`config.mk`:
```
export PLATFORM = ihp-sg13g2
export DESIGN_NAME = wide_and8_flat
export DESIGN_NICKNAME = d
export VERILOG_FILES = /design/src/rtl/wide_and8_if.sv /design/src/rtl/wide_and8.sv /design/src/flat_wrapper.sv
export SDC_FILE = /design/constraint.sdc
export NUM_CORES = 1
export LEC_CHECK = 0
export BUFFER_PORTS_ARGS = -buffer_cell sg13g2_buf_2
export CAP_MARGIN = 5
export CORE_AREA = 25 25 88 91
export CTS_BUF_LIST = sg13g2_buf_16
export DETAILED_ROUTE_END_ITERATION = 12
export DIE_AREA = 0 0 113 116
export PLACE_DENSITY = 0.65
export SYNTH_ARGS = -nofsm -noshare
export SYNTH_HDL_FRONTEND = slang
export SYNTH_SLANG_ARGS = --single-unit
export TNS_END_PERCENT = 100
```
`constraint.sdc`:
```
create_clock -name clk -period 0.8 [get_ports clk]
set_input_delay 0.12 -clock clk [delete_from_list [all_inputs] [get_ports clk]]
set_output_delay 0.12 -clock clk [all_outputs]
set_load 0.005 [all_outputs]
```
`src/rtl/wide_and8_if.sv`:
```
// Operand/result bundle for wide_and8.
// Master drives operands; slave returns the registered AND.
interface wide_and8_if #(
  parameter int WIDTH = 8
);
  logic             i_valid;
  logic [WIDTH-1:0] a;
  logic [WIDTH-1:0] b;
  logic [WIDTH-1:0] c;
  logic [WIDTH-1:0] d;
  logic [WIDTH-1:0] e;
  logic [WIDTH-1:0] f;
  logic [WIDTH-1:0] g;
  logic [WIDTH-1:0] h;
  logic [WIDTH-1:0] q;
  logic             o_valid;

  modport master (
    output i_valid,
    output a, b, c, d,
    output e, f, g, h,
    input  q,
    input  o_valid
  );

  modport slave (
    input  i_valid,
    input  a, b, c, d,
    input  e, f, g, h,
    output q,
    output o_valid
  );
endinterface

```
`src/rtl/wide_and8.sv`:
```
// 8-operand bitwise AND reduction.
// Combinational AND tree of configurable fan-in, one output register.
module wide_and8 #(
  parameter int Port_Num = 2,
  parameter int WIDTH    = 8
) (
  input  logic       clk,
  input  logic       rst_n,
  wide_and8_if.slave bus
);

  logic [WIDTH-1:0] ops [8];
  logic [WIDTH-1:0] root;
  logic [WIDTH-1:0] q_d;
  logic [WIDTH-1:0] q_q;
  logic             vld_d;
  logic             vld_q;

  assign ops[0] = bus.a;
  assign ops[1] = bus.b;
  assign ops[2] = bus.c;
  assign ops[3] = bus.d;
  assign ops[4] = bus.e;
  assign ops[5] = bus.f;
  assign ops[6] = bus.g;
  assign ops[7] = bus.h;

  if (WIDTH < 1) begin : g_bad_width
    $error("wide_and8: WIDTH must be >= 1");
  end

  if (Port_Num == 2) begin : g_fan2
    logic [WIDTH-1:0] l1 [4];
    logic [WIDTH-1:0] l2 [2];

    for (genvar i = 0; i < 4; i++) begin : g_l1
      assign l1[i] = ops[2*i] & ops[2*i+1];
    end

    for (genvar i = 0; i < 2; i++) begin : g_l2
      assign l2[i] = l1[2*i] & l1[2*i+1];
    end

    assign root = l2[0] & l2[1];
  end else if (Port_Num == 4) begin : g_fan4
    logic [WIDTH-1:0] l1 [2];

    for (genvar i = 0; i < 2; i++) begin : g_l1
      assign l1[i] = ops[4*i]   & ops[4*i+1]
                   & ops[4*i+2] & ops[4*i+3];
    end

    assign root = l1[0] & l1[1];
  end else if (Port_Num == 8) begin : g_fan8
    assign root = ops[0] & ops[1]
                & ops[2] & ops[3]
                & ops[4] & ops[5]
                & ops[6] & ops[7];
  end else begin : g_bad_fan
    $error("wide_and8: Port_Num must be 2, 4 or 8");
    assign root = '0;
  end

  // q only moves on valid input; o_valid marks a fresh result.
  always_comb begin
    q_d   = q_q;
    vld_d = bus.i_valid;
    if (bus.i_valid) begin
      q_d = root;
    end
  end

  always_ff @(posedge clk or negedge rst_n) begin
    if (!rst_n) begin
      q_q   <= '0;
      vld_q <= 1'b0;
    end else begin
      q_q   <= q_d;
      vld_q <= vld_d;
    end
  end

  assign bus.q       = q_q;
  assign bus.o_valid = vld_q;

endmodule

```
`src/flat_wrapper.sv`:
```
// flat-port wrapper written by rule: the top's interface ports become plain ports
module wide_and8_flat 
#(
  parameter int Port_Num = 2,
  parameter int WIDTH    = 8
)
  (clk, rst_n, bus_i_valid, bus_a, bus_b, bus_c, bus_d, bus_e, bus_f, bus_g, bus_h, bus_q, bus_o_valid);
  wide_and8_if #(.WIDTH(WIDTH)) bus_i ();
  input  logic clk;
  input  logic rst_n;
  input wire logic [$bits(bus_i.i_valid)-1:0] bus_i_valid;
  input wire logic [$bits(bus_i.a)-1:0] bus_a;
  input wire logic [$bits(bus_i.b)-1:0] bus_b;
  input wire logic [$bits(bus_i.c)-1:0] bus_c;
  input wire logic [$bits(bus_i.d)-1:0] bus_d;
  input wire logic [$bits(bus_i.e)-1:0] bus_e;
  input wire logic [$bits(bus_i.f)-1:0] bus_f;
  input wire logic [$bits(bus_i.g)-1:0] bus_g;
  input wire logic [$bits(bus_i.h)-1:0] bus_h;
  output wire logic [$bits(bus_i.q)-1:0] bus_q;
  output wire logic [$bits(bus_i.o_valid)-1:0] bus_o_valid;
  assign bus_i.i_valid = bus_i_valid;
  assign bus_i.a = bus_a;
  assign bus_i.b = bus_b;
  assign bus_i.c = bus_c;
  assign bus_i.d = bus_d;
  assign bus_i.e = bus_e;
  assign bus_i.f = bus_f;
  assign bus_i.g = bus_g;
  assign bus_i.h = bus_h;
  assign bus_q = bus_i.q;
  assign bus_o_valid = bus_i.o_valid;
  wide_and8 #(.Port_Num(Port_Num), .WIDTH(WIDTH)) u_core (.clk(clk), .rst_n(rst_n), .bus(bus_i));
endmodule
```
### Word level (Yosys, flattened, before mapping)

Index checks and enable logic that the tools add are counted.

* flip-flop bits (word level): 9
* latch bits: 0
* RAM bits: 0
* memory bits (read-only): 0
* bits of input ports: 67
* output and inout bits: 9
* logic and storage cells: 9
* memories: 0

* add/sub/neg operators: 0
* multiply operators: 0
* divide/modulo/power cells: 0
* order comparisons: 0
* eq/ne operators: 0
* shift-type cells: 0
* multiplexer cells: 0
* bitwise logic cells: 7
* reductions and logical operators: 0

Operator list (number)
* AND 8 bit: 7

### Logic depth before layout (Yosys ltp)

* depth in word-level cells: 3
* depth in mapped cells: 3
* depth with buffers taken out: 3

### Least setup slack after synthesis

OpenSTA, ideal clock, no wires.

* path kind: in2reg
* start point: in bus_d[6]
* end point: reg u_core.q_q[6], in the netlist u_core.bus.q[6]
* setup time: 0.127 ns
* arrival time: 0.421 ns
* data required time: 0.673 ns
* setup slack: 0.252 ns
* stages on the path: 3
* buffers on the path: 0
* path through: and4_1 nand3_1 o21ai_1

* word-level cells in the longest chain between the ends: 3

RTL lines
* start: declaration: line flat_wrapper.sv:15 `input wire logic [$bits(bus_i.d)-1:0] bus_d;`
* AND 8 bit: line wide_and8.sv:37 `assign l1[i] = ops[2*i] & ops[2*i+1];`
* AND 8 bit: line wide_and8.sv:41 `assign l2[i] = l1[2*i] & l1[2*i+1];`
* AND 8 bit: line wide_and8.sv:44 `assign root = l2[0] & l2[1];`
* end signal: assignment: line wide_and8.sv:78 `q_q <= q_d;`
* end: declaration: line wide_and8.sv:15 `logic [WIDTH-1:0] q_q;`

Every way passes these cells.
A chain may end at the register's enable or synchronous reset.

==> key figures <==
Timing
  – Final period util: 66.9%
  – Final setup TNS: 0 ns
  – Fin. max-slew vios: 0
  – Final Hold Viols: 0
  – Slew @ Worst Pin: 0.125 ns
  – Max-slew headroom: 95.0%
  – Tmin final: 0.535 ns
  – RSZ-0062 raised after global routing: false
  – WHS: 0.178 ns
  – Max-fanout violation count: 0
  – Final setup violation count: 0
  – Fin Clk Skew: 0 ns
  – Maximum clock frequency: 1870 MHz

Run
  – Max Cap Viol: 0

Global route
  – Initial antenna violation count: 0
  – Vias in the first global route: 756
  – Total gr overflow: 0
  – Largest net degree at the start of global routing: 9
  – First-pass GRT wire length: 5680 um
  – GR Util All Layers: 4.22%

Worst setup path
  – WS Path Type: in2reg
  – Reg-to-reg startpoint: u_core.bus.q[5]$_DFFE_PN0P_
  – Worst setup EP type: flip-flop
  – Slowest cell delay on critical path: 0.14 ns
  – Worst path cell trace: buf_2, buf_1, nand3_1, o21ai_1
  – Crit path buf inv count: 2
  – Reg2reg end: u_core.bus.q[5]$_DFFE_PN0P_
  – FF-to-FF path depth: 2
  – CP delay by family, top: buffers and inverters
  – Critical Path Start Type: primary input
  – R2r setup slk: 0.38 ns
  – Worst path arrival time: 0.52 ns
  – Max stage delay cell, worst path: buf_1
  – CP Data Required Time: 0.79 ns
  – Crit path max fanout: 8

Placed design
  – Dpl hpwl: 3830 um
  – PortBufs: 75
  – Routability cong.: 0.614

Clock network
  – Clock Latency Late Sink: 0.12 ns
  – CTS tree: done
  – H-tree levels: 1
  – Clk buf depth: 2
  – Clock root buffer: buf_16
  – # Post-CTS Setup Buffers: 0
  – Post-cts resize count: 0
  – Number of CTS-inserted buffers: 3
  – Clock sinks: 9
  – Clk pin slew, worst setup/hold paths: 0.02 ns
  – CTS hold repair buffers: 0

Synth
  – Synth cell types: 6
  – Syn. warnings: 1
  – Syn Nets: 117
  – Mapped cell area: 856 sq um
  – Flop and latch count out of synthesis: 9
  – Syn Inst Count: 50
  – Syn_area_per_cell: 17.1 sq um
  – Area leader, netlist: dfrbpq_1
  – Synth top area share: 51.5%
  – Synth top area cells: dfrbpq_1, nand3_1, and4_1, nand2b_1, o21ai_1
  – Register area share after synthesis: 51.5%

Floorplanning
  – Tap Count: 0
  – Std-Cell Core Area: 0.00401 sq mm
  – FP Rows: 17
  – Die H: 116 um
  – Initial core utilization: 21.4%
  – Die Width: 113 um
  – Die footprint: 0.0131 sq mm
  – IO Pins: 76

Pwr
  – P_sw: 0.188 mW
  – Int Power: 1.26 mW
  – Comb pwr share: 9.9%
  – Sequential power share: 42.4%
  – Leakage: 154 nW
  – Clock Power Share: 47.8%
  – VDD IR-drop max: 11.7 mV
  – Pwr dens: 856 mW/mm^2
  – Sw Ratio: 13.0%

Cells and area
  – Area Growth Syn to Fin: 97.7%
  – Share of layout cells above drive strength 1: 60.3%
  – Sequential Area: 441 sq um
  – N_diodes: 0
  – Fill cells: 269
  – Area of the multi-input gates: 406 sq um
  – Nets: 199

Routing
  – Routed len/inst: 31.6 um
  – DRT Pass-1 Iters: 4
  – Iteration-0 DRC Markers: 41
  – DRC: 0
  – DR vias/cell: 4.91
  – Routed Antenna Nets: 0
  – Vias post-DR: 643
  – Routed Wire Length: 4140 um

Worst hold path
  – Hold path depth: 3
  – Min-delay src: bus_h[2]
  – Worst hold path type: in2reg
  – Worst Hold End: u_core.bus.q[2]$_DFFE_PN0P_

Outcome
  – Status: complete, no violations
per-layer routing:
| metal | GRT usage [%] | vias up | wire length [um] |
|---|---|---|---|
| Metal1 | - | 361 | - |
| Metal5 | 0 | - | 0 |
| Metal4 | 0 | 0 | 18 |
| Metal3 | 8.20 | 2 | 2270 |
| Metal2 | 8.65 | 280 | 1840 |
per-stage QoR:
step	instance area [sq um]	cells	power, mW	util [%]	setup slack, ns
after global routing	1690	131	1.48	42.2	0.197
after detailed placement	1550	127	0.760	38.7	0.137
after CTS	1690	131	1.45	42.2	0.261
final	1690	131	1.45	42.2	0.265
after floorplan	856	50	0.640	-	0.252
after global placement	1550	127	0.755	38.7	0.163
synth_stat cells, drive strengths merged:
| cell | n |
|---|---|
| o21ai | 8 |
| nand3 | 16 |
| nand2b | 8 |
| and4 | 8 |
| dfrbpq | 9 |
| buf | 1 |
sequential cells by signal, summed over array words and instances (netlist names):
register	count
u_core.bus.o_valid	1
u_core.bus.q	8
layout make-up:
cell class / instances / share of cell area [%]
flip-flops and latches: 9 / 26.0
repair buffers: 78 / 41.6
clock buffers: 3 / 8.04
clock inverters: 1 / 0.322
multi-input cells: 40 / 24.0
worst register-to-register path: cells and delay by family (launching register included):
family / cells / stage delay, ns
AOI/OAI and AO/OA: 1 / 0.05
DFF: 1 / 0.18
and+or+nand+nor: 1 / 0.06
kinds of logic (layout without fill, tap and decap cells):
| logic type | count (synthesis) | in the layout | share of synthesized area (%) |
|---|---|---|---|
| and+or+nand+nor | 32 | 32 | 39.0 |
| DFF | 9 | 9 | 51.5 |
| AOI/OAI and AO/OA | 8 | 8 | 8.47 |
| buffers and inverters | 1 | 82 | 1.06 |
worst max path at each step:
stage                     slack [ns]   startpoint                     endpoint  cells after the start
final                           0.26  bus_i_valid  u_core.bus.q[4]$_DFFE_PN0P_                      4
after global routing            0.20  bus_i_valid  u_core.bus.q[2]$_DFFE_PN0P_                      4
after CTS                       0.26  bus_i_valid  u_core.bus.q[4]$_DFFE_PN0P_                      4
after detailed placement        0.14  bus_i_valid  u_core.bus.q[4]$_DFFE_PN0P_                      4
after global placement          0.16  bus_i_valid  u_core.bus.q[6]$_DFFE_PN0P_                      4
after floorplan                 0.25     bus_d[6]  u_core.bus.q[6]$_DFFE_PN0P_                      3
power by group through the flow:
stage          registers [mW]  logic [mW]  clock network [mW]
2_1_floorplan           0.618      0.0215                   0
3_5_place_dp            0.618       0.142                   0
6_report                0.614       0.143               0.692
3_3_place_gp            0.618       0.137                   0
5_1_grt                 0.614       0.155               0.715
4_1_cts                 0.614       0.143               0.697
layout by cell type (no fill, tap or decap):
cell / instances
nand2b_1: 8
o21ai_1: 8
inv_1: 1
dfrbpq_1: 9
buf_16: 3
buf_1: 2
nand3_1: 16
and4_1: 8
buf_2: 76
No activity file was read; power rests on OpenSTA's default activity.
